File: src/rtl/mem_access_ctrl.sv
// mem_access_ctrl: sequences direct and indirect loads and stores onto a
// simple request/acknowledge memory port.
// Optional build macro MEM_ACCESS_TIMEOUT_EN adds a wait counter that aborts
// an access with err=1 after TIMEOUT_CYC unacknowledged request cycles.
// Without the macro the block waits for Data_ack indefinitely and err is 0.
module mem_access_ctrl #(
    parameter int DATA_W      = 16,
    parameter int ADDR_W      = 16,
    parameter int TIMEOUT_CYC = 15
) (
    input  logic              clock,
    input  logic              reset,
    input  logic              start,
    input  logic [1:0]        mem_op,
    input  logic [ADDR_W-1:0] M_Addr,
    input  logic [DATA_W-1:0] M_Data,
    input  logic [DATA_W-1:0] Data_dout,
    input  logic              Data_ack,
    output logic [ADDR_W-1:0] Data_addr,
    output logic [DATA_W-1:0] Data_din,
    output logic              Data_rd,
    output logic              Data_req,
    output logic [DATA_W-1:0] memout,
    output logic              busy,
    output logic              done,
    output logic              err
);

    typedef enum logic [2:0] {
        IDLE    = 3'd0,
        IND_RD  = 3'd1,
        DATA_RD = 3'd2,
        DATA_WR = 3'd3,
        DONE    = 3'd4
    } state_t;

    localparam logic [1:0] OP_LD  = 2'b00;
    localparam logic [1:0] OP_ST  = 2'b01;
    localparam logic [1:0] OP_STI = 2'b11;

    state_t            state;
    logic [1:0]        op_q;
    logic [DATA_W-1:0] data_q;

`ifdef MEM_ACCESS_TIMEOUT_EN
    localparam int CNT_W = (TIMEOUT_CYC < 2) ? 1 : $clog2(TIMEOUT_CYC + 1);
    localparam logic [CNT_W-1:0] CNT_LAST = CNT_W'(TIMEOUT_CYC - 1);
    logic [CNT_W-1:0]  wait_cnt;
    logic              err_q;
`endif

    // Pointer fetched from memory becomes an address: truncate or zero-extend.
    function automatic logic [ADDR_W-1:0] to_addr(input logic [DATA_W-1:0] d);
        logic [ADDR_W-1:0] a;
        a = '0;
        for (int i = 0; i < ADDR_W; i++) begin
            if (i < DATA_W) a[i] = d[i];
        end
        return a;
    endfunction

    // Main sequencer: state, registered memory-port outputs and status.
    always_ff @(posedge clock) begin
        if (!reset) begin
            state     <= IDLE;
            op_q      <= OP_LD;
            data_q    <= '0;
            Data_addr <= '0;
            Data_din  <= '0;
            Data_rd   <= 1'b1;
            Data_req  <= 1'b0;
            memout    <= '0;
            busy      <= 1'b0;
            done      <= 1'b0;
`ifdef MEM_ACCESS_TIMEOUT_EN
            wait_cnt  <= '0;
            err_q     <= 1'b0;
`endif
        end else begin
            done <= 1'b0;
            case (state)
                IDLE: begin
                    if (start) begin
                        op_q      <= mem_op;
                        data_q    <= M_Data;
                        Data_addr <= M_Addr;
                        Data_req  <= 1'b1;
                        busy      <= 1'b1;
`ifdef MEM_ACCESS_TIMEOUT_EN
                        err_q     <= 1'b0;
`endif
                        if (mem_op == OP_LD) begin
                            Data_rd <= 1'b1;
                            state   <= DATA_RD;
                        end else if (mem_op == OP_ST) begin
                            Data_rd  <= 1'b0;
                            Data_din <= M_Data;
                            state    <= DATA_WR;
                        end else begin
                            Data_rd <= 1'b1;
                            state   <= IND_RD;
                        end
                    end
                end
                IND_RD: begin
                    // Request drops for one cycle while the pointer becomes the address.
                    if (Data_ack) begin
                        Data_addr <= to_addr(Data_dout);
                        Data_req  <= 1'b0;
                        state     <= (op_q == OP_STI) ? DATA_WR : DATA_RD;
                    end
                end
                DATA_RD: begin
                    if (!Data_req) begin
                        Data_req <= 1'b1;
                        Data_rd  <= 1'b1;
                    end else if (Data_ack) begin
                        memout   <= Data_dout;
                        Data_req <= 1'b0;
                        state    <= DONE;
                    end
                end
                DATA_WR: begin
                    if (!Data_req) begin
                        Data_req <= 1'b1;
                        Data_rd  <= 1'b0;
                        Data_din <= data_q;
                    end else if (Data_ack) begin
                        Data_req <= 1'b0;
                        Data_rd  <= 1'b1;
                        state    <= DONE;
                    end
                end
                DONE: begin
                    done  <= 1'b1;
                    busy  <= 1'b0;
                    state <= IDLE;
                end
                default: begin
                    Data_req <= 1'b0;
                    Data_rd  <= 1'b1;
                    busy     <= 1'b0;
                    state    <= IDLE;
                end
            endcase
`ifdef MEM_ACCESS_TIMEOUT_EN
            // Count unacknowledged request cycles; the abort overrides the case above.
            if (Data_req && !Data_ack) begin
                if (wait_cnt == CNT_LAST) begin
                    wait_cnt <= '0;
                    Data_req <= 1'b0;
                    Data_rd  <= 1'b1;
                    err_q    <= 1'b1;
                    state    <= DONE;
                end else begin
                    wait_cnt <= wait_cnt + 1'b1;
                end
            end else begin
                wait_cnt <= '0;
            end
`endif
        end
    end

`ifdef MEM_ACCESS_TIMEOUT_EN
    assign err = err_q;
`else
    assign err = 1'b0;
`endif

endmodule

File: config.mk
export PLATFORM = asap7
export DESIGN_NAME = mem_access_ctrl
export DESIGN_NICKNAME = d
export VERILOG_FILES = /design/src/rtl/mem_access_ctrl.sv
export SDC_FILE = /design/constraint.sdc
export NUM_CORES = 1
export LEC_CHECK = 0
export BUFFER_PORTS_ARGS = -buffer_cell BUFx2_ASAP7_75t_R
export CAP_MARGIN = 20
export CORE_AREA = 2.5 2.5 9.2 16
export CORNER = BC
export DETAILED_ROUTE_END_ITERATION = 12
export DIE_AREA = 0 0 11.7 18.5
export PLACE_DENSITY = 0.87
export SLEW_MARGIN = 10
export SYNTH_ARGS = -nofsm -noshare
export SYNTH_HDL_FRONTEND = slang
export SYNTH_SLANG_ARGS = --single-unit
File: constraint.sdc
# times in ps, capacitances in fF
create_clock -name clock -period 320 [get_ports clock]
set_clock_uncertainty 15 [all_clocks]
set_input_delay 64 -clock clock [delete_from_list [all_inputs] [get_ports clock]]
set_output_delay 64 -clock clock [all_outputs]
set_load 2 [all_outputs]
File: asap7_excerpts/config.mk
# Excerpt of asap7/config.mk
# The design's config.mk overrides what is set with ?=.
export DONT_USE_CELLS          = *x1p*_ASAP7* *xp*_ASAP7*
export DONT_USE_CELLS          += SDF* ICG*
export PLACE_DENSITY ?= 0.60
export MIN_ROUTING_LAYER       ?= M2
export MIN_CLK_ROUTING_LAYER   ?= M4
export MAX_ROUTING_LAYER       ?= M7
File: asap7_excerpts/tech.lef
# Excerpt of asap7/lef/asap7_tech_1x_201209.lef
LAYER M1
  TYPE ROUTING ;
  DIRECTION VERTICAL ;
  PITCH 0.036 ;
  WIDTH 0.018 ;
END M1
LAYER M2
  TYPE ROUTING ;
  DIRECTION HORIZONTAL ;
  WIDTH 0.018 ;
  PITCH 0.045 0.036 ;
END M2
LAYER M3
  TYPE ROUTING ;
  DIRECTION VERTICAL ;
  PITCH 0.036 ;
  WIDTH 0.018 ;
END M3
LAYER M4
  TYPE ROUTING ;
  DIRECTION HORIZONTAL ;
  PITCH 0.048 ;
  WIDTH 0.024 ;
END M4
LAYER M5
  TYPE ROUTING ;
  DIRECTION VERTICAL ;
  PITCH 0.048 ;
  WIDTH 0.024 ;
END M5
LAYER M6
  TYPE ROUTING ;
  DIRECTION HORIZONTAL ;
  PITCH 0.064 ;
  WIDTH 0.032 ;
END M6
LAYER M7
  TYPE ROUTING ;
  DIRECTION VERTICAL ;
  PITCH 0.064 ;
  WIDTH 0.032 ;
  TYPE ROUTING ;
  DIRECTION VERTICAL ;
END M7
# Excerpt of asap7/lef/asap7sc7p5t_28_R_1x_220121a.lef
SITE asap7sc7p5t
  CLASS CORE ;
  SIZE 0.054 BY 0.270 ;
END asap7sc7p5t
File: asap7_excerpts/setRC.tcl
# Excerpt of asap7/setRC.tcl
# kohm/um and fF/um, for estimates until the routed wires are extracted.
set_layer_rc -layer M2 -resistance 4.62311E-02 -capacitance 1.84542E-01
set_layer_rc -layer M3 -resistance 3.63251E-02 -capacitance 1.53955E-01
set_layer_rc -layer M4 -resistance 2.03083E-02 -capacitance 1.89434E-01
set_layer_rc -layer M5 -resistance 1.93005E-02 -capacitance 1.71593E-01
set_layer_rc -layer M6 -resistance 1.18619E-02 -capacitance 1.76146E-01
set_layer_rc -layer M7 -resistance 1.25311E-02 -capacitance 1.47030E-01
set_wire_rc -signal -resistance 3.23151E-02 -capacitance 1.73323E-01
set_wire_rc -clock -resistance 5.13971E-02 -capacitance 1.44549E-01
File: asap7_excerpts/cells.lib
/* Parts of the Liberty data used for synthesis and timing (excerpt, values as in the source).
   Cells: for some kinds of gate, the type with the most total area after synthesis (run 1). Some
   cells of the worst setup path after synthesis (run 1) are included. Delay tables are given for
   some arcs of that path, cut to the rows and columns near its slews and loads. Of an arc's
   conditions, only those that set its delay on the path are kept. All files have the units and
   conditions of the first. Other cells, attributes and tables are omitted. */
/* asap7/lib/NLDM/asap7sc7p5t_INVBUF_RVT_FF_nldm_220122.lib.gz */
library (asap7sc7p5t_INVBUF_RVT_FF_nldm_211120) {
  delay_model : table_lookup;
  capacitive_load_unit (1,ff);
  leakage_power_unit : "1pW";
  time_unit : "1ps";
  voltage_unit : "1V";
  nom_temperature : 0;
  nom_voltage : 0.77;
  operating_conditions (PVT_0P77V_0C) {
    process : 1;
    temperature : 0;
    voltage : 0.77;
  }
  lu_table_template (delay_template_7x7_x1) {
    variable_1 : input_net_transition;
    variable_2 : total_output_net_capacitance;
  }
  cell (BUFx4f_ASAP7_75t_R) {
    area : 0.11664;
    pin (Y) {
      direction : output;
      function : "A";
      max_capacitance : 184.32;
      timing () {
        related_pin : "A";
        timing_sense : positive_unate;
        timing_type : combinational;
        cell_fall (delay_template_7x7_x1) {
          index_1 ("10, 20, 40");
          index_2 ("5.76, 11.52, 23.04");
          values ( \
            "16.6978, 20.4654, 27.4395", \
            "19.7144, 23.497, 30.4303", \
            "24.4244, 28.3201, 35.3996" \
          );
        }
      }
    }
    pin (A) {
      direction : input;
      capacitance : 1.08995;
    }
  }
  cell (INVx1_ASAP7_75t_R) {
    area : 0.04374;
    leakage_power () {
      value : 32.6162;
    }
    pin (Y) {
      direction : output;
      function : "!A";
      max_capacitance : 46.08;
      timing () {
        related_pin : "A";
        timing_sense : negative_unate;
        timing_type : combinational;
        cell_fall (delay_template_7x7_x1) {
          index_1 ("5, 10");
          index_2 ("1.44, 2.88, 5.76");
          values ( \
            "6.37879, 9.72935, 16.3992", \
            "7.93671, 11.3697, 17.9746" \
          );
        }
      }
    }
    pin (A) {
      direction : input;
      capacitance : 0.683716;
    }
  }
}
/* asap7/lib/NLDM/asap7sc7p5t_OA_RVT_FF_nldm_211120.lib.gz */
library (asap7sc7p5t_OA_RVT_FF_nldm_211120) {
  lu_table_template (delay_template_7x7_x1) {
    variable_1 : input_net_transition;
    variable_2 : total_output_net_capacitance;
  }
  cell (OA211x2_ASAP7_75t_R) {
    area : 0.11664;
    leakage_power () {
      value : 109.87;
    }
    pin (Y) {
      direction : output;
      function : "(A1 * B * C) + (A2 * B * C)";
      max_capacitance : 92.16;
      timing () {
        related_pin : "B";
        timing_sense : positive_unate;
        timing_type : combinational;
        when : "(A1 * !A2 * C)";
        cell_rise (delay_template_7x7_x1) {
          index_1 ("5, 10, 20, 40");
          index_2 ("1.44, 2.88");
          values ( \
            "19.9853, 22.859", \
            "21.0047, 23.8775", \
            "23.1398, 26.0131", \
            "26.4805, 29.3783" \
          );
        }
      }
    }
    pin (A1) {
      direction : input;
      capacitance : 0.541166;
    }
    pin (A2) {
      direction : input;
      capacitance : 0.570419;
    }
    pin (B) {
      direction : input;
      capacitance : 0.437017;
    }
    pin (C) {
      direction : input;
      capacitance : 0.447261;
    }
  }
}
/* asap7/lib/NLDM/asap7sc7p5t_SIMPLE_RVT_FF_nldm_211120.lib.gz */
library (asap7sc7p5t_SIMPLE_RVT_FF_nldm_250407) {
  lu_table_template (delay_template_7x7) {
    variable_1 : input_net_transition;
    variable_2 : total_output_net_capacitance;
  }
  cell (NAND2x1_ASAP7_75t_R) {
    area : 0.08748;
    cell_leakage_power : 73.0228;
    leakage_power () {
      value : 73.0228;
    }
    pin (Y) {
      direction : output;
      function : "(!A) + (!B)";
      max_capacitance : 46.08;
      timing () {
        related_pin : "B";
        timing_sense : negative_unate;
        timing_type : combinational;
        cell_rise (delay_template_7x7) {
          index_1 ("10, 20");
          index_2 ("0.72, 1.44");
          values ( \
            "7.80387, 9.91639", \
            "10.0462, 12.84" \
          );
        }
      }
    }
    pin (A) {
      direction : input;
      capacitance : 1.07898;
    }
    pin (B) {
      direction : input;
      capacitance : 1.08055;
    }
  }
  cell (OR5x1_ASAP7_75t_R) {
    area : 0.11664;
    pin (Y) {
      direction : output;
      function : "(A) + (B) + (C) + (D) + (E)";
      max_capacitance : 46.08;
      timing () {
        related_pin : "E";
        timing_sense : positive_unate;
        timing_type : combinational;
        cell_fall (delay_template_7x7) {
          index_1 ("5, 10");
          index_2 ("0.72, 1.44");
          values ( \
            "31.5083, 34.6834", \
            "32.3439, 35.5111" \
          );
        }
      }
    }
    pin (A) {
      direction : input;
      capacitance : 0.56734;
    }
    pin (B) {
      direction : input;
      capacitance : 0.522478;
    }
    pin (C) {
      direction : input;
      capacitance : 0.520474;
    }
    pin (D) {
      direction : input;
      capacitance : 0.52088;
    }
    pin (E) {
      direction : input;
      capacitance : 0.561649;
    }
  }
}
/* asap7/lib/NLDM/asap7sc7p5t_SEQ_RVT_FF_nldm_220123.lib */
library (asap7sc7p5t_SEQ_RVT_FF_nldm_220123) {
  cell (DFFHQNx1_ASAP7_75t_R) {
    area : 0.2916;
    leakage_power () {
      value : 150.698;
    }
    pin (QN) {
      direction : output;
      function : "IQN";
      max_capacitance : 46.08;
    }
    pin (CLK) {
      direction : input;
      capacitance : 0.52201;
    }
    pin (D) {
      direction : input;
      capacitance : 0.62135;
    }
    ff (IQN,IQNN) {
      clocked_on : "CLK";
      next_state : "!D";
    }
  }
}
# The excerpt's cells in the synthesized netlist (run 1)

Instances and area:

| library cell                  | count | area (um^2) |
|---|---|---|
| DFFHQNx1                      | 73    | 21.287 |
| OA211x2                       | 69    | 8.048 |
| NAND2x1                       | 68    | 5.949 |
| INVx1                         | 58    | 2.537 |
| BUFx4f                        | 3     | 0.350 |
| OR5x1                         | 1     | 0.117 |
| types not in the excerpt (20) | 128   | 12.043 |
| total                         | 400   | 50.330 |

# Slew, load and delay along the worst setup path after synthesis (run 1)

No wires, ideal clock.

Path kind: input -> register
Arrival at the input port: 64.0 ps

Arcs:

| library cell | arc  | edge in and out | input transition (ps) | fanout | load (fF) | arc delay (ps) |
|---|---|---|---|---|---|---|
| INVx1        | A->Y | rise->fall      | 0.0                   | 3      | 1.86      | 5.8 |
| OR5x1        | E->Y | fall->fall      | 9.7                   | 1      | 0.69      | 32.2 |
| BUFx3        | A->Y | fall->fall      | 11.2                  | 5      | 5.16      | 17.9 |
| BUFx4f       | A->Y | fall->fall      | 11.8                  | 10     | 7.74      | 18.6 |
| NAND2x1      | B->Y | fall->rise      | 13.0                  | 1      | 0.44      | 7.6 |
| OA211x2      | B->Y | rise->rise      | 11.0                  | 1      | 0.62      | 19.6 |

Data arrival time: 165.6 ps
Data required time: 289.8 ps
Path slack: 124.2 ps

==> results of run 1 <==
cells by family after synthesis:
logic type,synth area share (%)
other cells,0.0869
simple gates,18.1
compound gates,28.6
flops,42.3
buf+inv,11.0
worst max-delay path by stage:
stage	slack [ps]	cells after the start	end
global placement	78	5	Data_rd$_SDFFE_PN1P_
detailed placement	76	5	Data_rd$_SDFFE_PN1P_
floorplan	124	6	memout[12]$_SDFFE_PN0P_
finish	69	5	Data_rd$_SDFFE_PN1P_
CTS	69	5	Data_rd$_SDFFE_PN1P_
global route	61	5	Data_rd$_SDFFE_PN1P_
routing by layer:
metal,GRT usage [%],vias to the layer above
M7,0,-
M6,0,0
M5,4.22,0
M4,3.55,82
M3,12.8,201
M2,11.3,1973
M1,-,1518
metrics by stage:
stage | worst slack [ps] | instance area [sq um]
after floorplan | 124 | 50.3
after global placement | 78.0 | 58.3
after detailed placement | 76.0 | 58.3
after CTS | 69.3 | 60.1
after global routing | 61.4 | 60.1
final | 69.3 | 60.1
power breakdown:
part           switching [mW]  internal (mW)
clock network           0.120          0.130
logic                   0.214          0.214
registers              0.0492          0.452
layout by cell type (no fill, tap or decap):
cell      instances
BUFx2           108
DFFHQNx1         73
OA211x2          69
NAND2x1          68
INVx1            58
AO21x1           28
OA21x2           22
AND3x1           19
AO21x2           10
BUFx4             9
BUFx3             3
NOR2x1            2
AO32x1            2
AND2x2            2
NAND2x2           2
AOI21x1           2
OR2x2             2
BUFx12            2
INVx2             1
AND3x4            1
AND2x4            1
OR5x1             1
OR3x1             1
OA22x2            1
AND5x1            1
TIELOx1           1
INVx3             1
BUFx4f            1
BUFx6f            1
registers in the layout, indices dropped and copies added, names as in the netlist:
signal     cells
done           1
op_q           2
Data_req       1
Data_addr     16
memout        16
data_q        16
Data_rd        1
state          3
Data_din      16
busy           1
critical path, delay by kind of cell (launching register included):
kind | cells | cell delay, ps
compound gates | 2 | 66
flops | 1 | 64
simple gates | 3 | 88
layout make-up:
class	instances	area, sq um
inverter	59	2.60
clock buffer	15	1.72
tie	1	0.0437
fill	484	27.8
clock inverter	1	0.0729
timing repair buffer	109	8.06
sequential	73	21.3
tap	98	2.86
multi-input combinational	234	23.5
==> out/results.ini, run 1 <==
[worst_setup_path]
startpoint_type=register
slowest_stage=DFFHQNx1
critPathLaunch=state[0]$_SDFFE_PN0P_
r2r_start=state[0]$_SDFFE_PN0P_
r2r_setup_slack_ps=69
worstPathCellList=AND3x1, NAND2x2, OA211x2, AO21x1, NAND2x1
cp.arrival_ps=269
max_stage_delay_ps=64
worstPathRequired_ps=338
reg2regPathDepth=5
rr_endpoint=Data_rd$_SDFFE_PN1P_
criticalPathCategory=register to register
path_max_fanout=35
cp-end-kind=register

[cells_and_area]
antennaDiodeCount=0
fin_cells=590
nets=541
drive_above_1_share_pct=48.0
area_growth_pct=19.4
final_core_util_pct=68.4

[detailed_routing]
first_iter_violations=186
drc=0
wire_per_inst_um=1.97
dr.pass1.iters=2
wirelength_um=1160
dr_wl_m3_um=553
wl_m2_um=381
dr_wl_m4_um=115
vias=3774
top_layer=M5
ant_nets=0
vias_per_cell=6.40

[floorplanning]
core_area_sq_um=87.9
dieHeight_um=18.5
die_w_um=11.7
die-area_sq_um=216
rows=49
start_util_pct=57.3
ios=107

[synth]
ys_async_sr_fraction_pct=0
synth_nets=454
synth-seq-area-share_pct=42.3
synthDistinctLibCells=26
synth_top_area_share_pct=42.3
synth_most_common_cell=DFFHQNx1
syn_avg_cell_area_sq_um=0.126
synth_commonest_cells=DFFHQNx1 (73), OA211x2 (69), NAND2x1 (68), INVx1 (58), AO21x1 (28)
yosysWarnings=1
yosys-top-cells-area=DFFHQNx1 (42%), OA211x2 (16%), NAND2x1 (12%)
yosysTopAreaCell=DFFHQNx1
synth.ff_latch_count=73
ys.flop_type=DFFHQNx1
syn_area_sq_um=50.3
synth_cells=400

[power_and_ir_drop]
ir_worst_vdd_uv=5160
power_mw=1.18
p_per_area_nw_per_um2=19600
cellLeakagePower_nw=36.9

[timing]
grt_setup_unrepaired=false
hold_viol=0
fmax_mhz=3990
min_period_ps=251
relSlewSlack_pct=62.9
setup_viol=0
fin_crit_sh_pct=78.4
worst_pin_slew_ps=119
finalSetupTns_ps=0
holdWs_ps=21.1
report.final.slew_viol_count=0

[clock_network]
clockRootBuffer=BUFx4
clock_sinks=73
cts_setup_buffers=0
hold_buffers=0
clk_path_buf_depth=2
cts_tree=done
cts_resized=0
cts_max_level=3
path_clk_slew_ps=19
clock_latency_ps=47
cts_inserted_buffers=9

[global_routing]
grt_pass1_vias=3671
grt_max_degree=50
grt_overflow=0
grt_pass1_wl_um=1810
grt_util_all_layers_pct=6.48

[hold_path]
min_path_type=input pin to register
min_delay_path_depth=2
worstHoldStart=Data_dout[7]
hold_end=memout[7]$_SDFFE_PN0P_

[place]
placed_cells=574
routabilityCongestion=0.520
hpwl_um=899
port_buffers=105

[job]
drv_cap=0

[outcome]
status=finished, final reports clean

No activity file was read; power rests on OpenSTA's default activity.
==> run 2: changes to the inputs <==
--- a/config.mk
+++ b/config.mk
@@ -7,11 +7,11 @@
 export LEC_CHECK = 0
 export BUFFER_PORTS_ARGS = -buffer_cell BUFx2_ASAP7_75t_R
 export CAP_MARGIN = 20
-export CORE_AREA = 2.5 2.5 9.2 16
+export CORE_AREA = 2.5 2.5 9.9 17.3
 export CORNER = BC
 export DETAILED_ROUTE_END_ITERATION = 12
-export DIE_AREA = 0 0 11.7 18.5
-export PLACE_DENSITY = 0.87
+export DIE_AREA = 0 0 12.4 19.8
+export PLACE_DENSITY = 0.77
 export SLEW_MARGIN = 10
 export SYNTH_ARGS = -nofsm -noshare
 export SYNTH_HDL_FRONTEND = slang
==> constraint.sdc (replaced) <==
# times in ps, capacitances in fF
create_clock -name clock -period 205 [get_ports clock]
set_clock_uncertainty 15 [all_clocks]
set_input_delay 41 -clock clock [delete_from_list [all_inputs] [get_ports clock]]
set_output_delay 41 -clock clock [all_outputs]
set_load 2 [all_outputs]
==> run 2 against run 1 <==
Against the previous run: sequential power up 55%; count of clock-buffer cells in the layout is the same; critical path depth unchanged; sequential share of layout area down 2.7 points; utilization shrank 7.5 points; final area up 8.4%; register-to-register slack worse by 63 ps.
==> out/results.ini, run 2 (synthesis gave the netlist of run 1 again) <==
[outcome]
status=finished, final reports clean

[floorplanning]
start_util_pct=47.0
rows=54
die-area_sq_um=246
ios=107
die_w_um=12.4
dieHeight_um=19.8
core_area_sq_um=107

[power_and_ir_drop]
p_switching_mw=0.609
ir_worst_vdd_uv=6310
power_mw=1.95
p_per_area_nw_per_um2=29900
clockPowerShare_pct=22.3
p_int_mw=1.34
swShare_pct=31.3
cellLeakagePower_nw=41.1
seqPwrFrac_pct=39.8
p_comb_share_pct=37.8

[timing]
hold_viol=0
min_period_ps=199
report.final.slew_viol_count=0
fin_crit_sh_pct=97.0
worst_pin_slew_ps=47.2
fmax_mhz=5030
grt_setup_unrepaired=false
setup_viol=0
relSlewSlack_pct=85.2

[cells_and_area]
antennaDiodeCount=0
final_cell_mix=BUFx2 (140), DFFHQNx1 (72), OA211x2 (69)
fill_cells=572
nets=593
final_area_sq_um=65.2
final_core_util_pct=60.9
area_growth_pct=29.5
layout_commonest_cell=BUFx2
drive_above_1_share_pct=53.0

[clock_network]
cts_tree=done
clock_sinks=73
clock_latency_ps=46
clockRootBuffer=BUFx4
cts_inserted_buffers=9
cts_max_level=3
cts_setup_buffers=0
path_clk_slew_ps=16
clk_path_buf_depth=2

[worst_setup_path]
cp-end-kind=register
worstPathCellList=AND2x4, AO32x1, NAND2x2, AND3x1, AO21x2
startpoint_type=register
path_max_fanout=16
cp.arrival_ps=222
worstPathRequired_ps=228
slowest_stage=DFFHQNx2
criticalPathCategory=register to register
max_stage_delay_ps=59

[detailed_routing]
wire_per_inst_um=1.90
drc=0
vias=3944
wirelength_um=1240
ant_nets=0
dr.pass1.iters=4
first_iter_violations=122
vias_per_cell=6.06

[global_routing]
grt_overflow=0
grt_util_all_layers_pct=6.06
grt_pass1_vias=3779
grt_max_degree=33
grt_pass1_wl_um=1900

[place]
port_buffers=105
dpl_cell_area_sq_um=60.7
hpwl_um=968
routabilityCongestion=0.571

[hold_path]
min_path_type=input pin to register

[job]
drv_cap=0

## run 2: cell count changes in the layout (fill, tap and decap cells not counted), sizes merged
cell and delta:
INV -1, BUF +52
## run 2: critical path, delay by kind of cell, from the launching register on
kind	cells	cell delay, ps
DFF	1	59
AOI/OAI and AO/OA	2	41
and+or+nand+nor	3	72
## run 2: worst paths after layout
kind                              start                  endpoint  slack, ps  depth (start not counted)
setup / recovery  state[0]$_SDFFE_PN0P_  Data_din[3]$_SDFFE_PN0P_          6                          5
hold / removal                mem_op[1]     state[1]$_SDFFE_PN0P_          5                          3
setup reg to reg  state[0]$_SDFFE_PN0P_  Data_din[3]$_SDFFE_PN0P_          6                          5
hold reg to reg    Data_rd$_SDFFE_PN1P_      Data_rd$_SDFFE_PN1P_         31                          2
## run 2: layer usage
metal	wire length [um]	global-route usage [%]
M5	91	3.16
M2	396	10.5
M4	127	3.13
M6	0	0
M3	622	12.8
M7	0	0
## run 2: power groups by stage
stage                     combinational, mW  clock, mW  sequential [mW]
final                                 0.737      0.435            0.777
after floorplan                       0.575          0            0.784
after detailed placement              0.726          0            0.796
after CTS                             0.743      0.440            0.776
after global routing                  0.775      0.456            0.781
after global placement                0.719          0            0.795
## run 2: repair_timing
| item | CTS | global route |
|---|---|---|
| endpoints found under the hold margin | 32 | 2 |
| hold buffers | 32 | 2 |
| gates resized for setup | 0 | 1 |
| endpoints found under the setup margin | 0 | 18 |
## run 2: area by class of cell
class / instances / area, sq um / share of cell area [%]
multi-input combinational: 234 / 23.5 / 36.0
sequential: 73 / 21.3 / 32.7
timing repair buffer: 161 / 12.6 / 19.3
tap: 108 / 3.15 / 4.83
inverter: 59 / 2.60 / 3.98
clock buffer: 15 / 2.04 / 3.13
tie: 1 / 0.0437 / 0.0671
## run 2: stage by stage
step | hold slack (ps) | TNS [ps] | std cells | worst slack, ps
6_report | 5.28 | 0 | 651 | 6.24
4_1_cts | 0.526 | 0 | 649 | 1.55
2_1_floorplan | 28.2 | 0 | 400 | 14.5
5_1_grt | 2.38 | 0 | 651 | 1.81
3_5_place_dp | 30.5 | -16.0 | 602 | -1.97
3_3_place_gp | 30.7 | 0 | 602 | 1.27
==> run 3: changes to the inputs <==
==> constraint.sdc (replaced) <==
# times in ps, capacitances in fF
create_clock -name clock -period 180 [get_ports clock]
set_clock_uncertainty 15 [all_clocks]
set_input_delay 36 -clock clock [delete_from_list [all_inputs] [get_ports clock]]
set_output_delay 36 -clock clock [all_outputs]
set_load 2 [all_outputs]
==> run 3 against run 2 <==
Against the previous run: the flow now finishes with violations (setup timing); non-clock buffer count is 17 higher; total power is 25% higher; global-route usage is 0.39 points higher; utilization is 3.5 points higher; hold slack hardly changed; clock power is 34% higher; die area stayed put; final cell count is 2.9% higher; register-to-register slack worse by 15 ps; final area is 5.8% higher; critical path type unchanged; critical endpoint is now memout[15]$_SDFFE_PN0P_; largest cell class unchanged.
==> out/results.ini, run 3 (synthesis gave the netlist of run 1 again) <==
[outcome]
status=complete, but fails checks
violations=setup timing

[cells_and_area]
fin_cells=670
layout_commonest_cell=BUFx2
antennaDiodeCount=0
drive_above_1_share_pct=57.1
fill_cells=579
multi_input_area_sq_um=24.4
final_cell_mix=BUFx2 (139), DFFHQNx1 (73), OA211x2 (69)
nets=611
area_growth_pct=37.0
regArea_sq_um=21.3
final_core_util_pct=64.4

[worst_setup_path]
startpoint_type=register
cp_common_cell=BUFx6f
max_stage_delay_ps=43
worstPathCellList=BUFx6f, INVx4, OR5x2, BUFx6f, NAND2x1, OA211x2
cp-end-kind=register
slowest_stage=DFFHQNx1
worstPathRequired_ps=204
criticalPathCategory=register to register
cp.arrival_ps=213
path_max_fanout=8

[power_and_ir_drop]
seqPwrFrac_pct=36.2
ir_worst_vdd_uv=7040
swShare_pct=31.2
p_int_mw=1.68
cellLeakagePower_nw=45.9
p_switching_mw=0.763
p_comb_share_pct=40.0
clockPowerShare_pct=23.8
p_per_area_nw_per_um2=35400

[floorplanning]
die_w_um=12.4
core_area_sq_um=107
dieHeight_um=19.8
ios=107
rows=54
die-area_sq_um=246
start_util_pct=47.0

[hold_path]
min_path_type=input pin to register

[timing]
setup_viol=58
hold_viol=0
worst_pin_slew_ps=71.6
report.final.slew_viol_count=0
fin_crit_sh_pct=105
min_period_ps=188
grt_setup_unrepaired=true
worst_slack_ps=-8.34
relSlewSlack_pct=77.6
fmax_mhz=5310

[clock_network]
path_clk_slew_ps=18
clockRootBuffer=BUFx4
clock_sinks=73
cts_inserted_buffers=9
clk_path_buf_depth=2
cts_max_level=3
clock_latency_ps=46
cts_tree=done

[place]
routabilityCongestion=0.540
placed_cells=611
port_buffers=105
hpwl_um=988

[detailed_routing]
wl_m2_um=402
dr.pass1.iters=4
first_iter_violations=165
dr_wl_m4_um=109
drc=0
vias_per_cell=6.10
wirelength_um=1320
dr_wl_m3_um=711
ant_nets=0
vias=4090
wire_per_inst_um=1.97

[job]
drv_cap=0

[global_routing]
use_m2_pct=10.7
grtUsagem4_pct=2.81
grt_max_degree=50
grtUsagem3_pct=14.6
grt_busiest_layer=M3
grt_overflow=0
grt_pass1_vias=4063
grt_util_all_layers_pct=6.46
grt_pass1_wl_um=2020

run 3: cell types whose count changed in the layout (fill, tap and decap cells not counted), sizes merged:
cell	delta
INV	+1
BUF	+17
NAND2	+1
run 3: area by class of cell:
| cell class | count | share of cell area, % |
|---|---|---|
| clock buffer | 15 | 3.49 |
| clock inverter | 1 | 0.106 |
| inverter | 59 | 3.85 |
| multi-input combinational | 235 | 35.4 |
| sequential | 73 | 30.9 |
| tap | 108 | 4.57 |
| tie | 1 | 0.0634 |
| timing repair buffer | 178 | 21.7 |
run 3: repair_timing:
item	CTS	global route
resized for setup	17	17
endpoints found under the hold margin	33	0
cloned	6	1
endpoints found under the setup margin	64	66
pin swaps	8	10
setup buffers	2	1
hold buffers	33	0
run 3: power groups by stage:
stage / combinational [mW] / sequential (mW) / clock (mW)
finish: 0.979 / 0.885 / 0.581
global route: 1.02 / 0.890 / 0.601
CTS: 0.958 / 0.877 / 0.584
detailed placement: 0.861 / 0.900 / 0
global placement: 0.850 / 0.899 / 0
floorplan: 0.663 / 0.893 / 0
run 3: through the flow:
step	hold WS, ps	setup TNS [ps]	worst slack, ps	power (mW)	cell area [sq um]
5_1_grt	2.10	-512	-12.1	2.51	68.9
3_5_place_dp	30.2	-658	-14.0	1.76	61.7
4_1_cts	4.05	-237	-6.72	2.42	68.1
6_report	5.26	-267	-8.34	2.44	68.9
2_1_floorplan	26.7	-205	-6.76	1.56	50.5
3_3_place_gp	30.2	-522	-11.6	1.75	61.7
run 3: worst max-delay path, delay by kind of cell, from the launching register on:
family                 cells  cell delay [ps]
AO/OA/AOI/OAI              1               20
buffers and inverters      3               45
flip-flops                 1               43
AND/OR/NAND/NOR            2               53
run 3: path summary, 6_finish.rpt:
path | startpoint | end | slack (ps) | depth (start not counted)
setup / recovery | state[0]$_SDFFE_PN0P_ | memout[15]$_SDFFE_PN0P_ | -8 | 6
hold reg to reg | Data_rd$_SDFFE_PN1P_ | Data_rd$_SDFFE_PN1P_ | 30 | 2
hold / removal | M_Data[12] | data_q[12]$_SDFFE_PN0P_ | 5 | 3
setup reg to reg | state[0]$_SDFFE_PN0P_ | memout[15]$_SDFFE_PN0P_ | -8 | 6
run 3: metal layers:
| metal | part of all wire (%) | vias up |
|---|---|---|
| M4 | 8.3 | 70 |
| M1 | - | 1659 |
| M5 | 7.4 | 0 |
| M2 | 30 | 2128 |
| M6 | 0 | 0 |
| M7 | 0 | - |
| M3 | 54 | 233 |
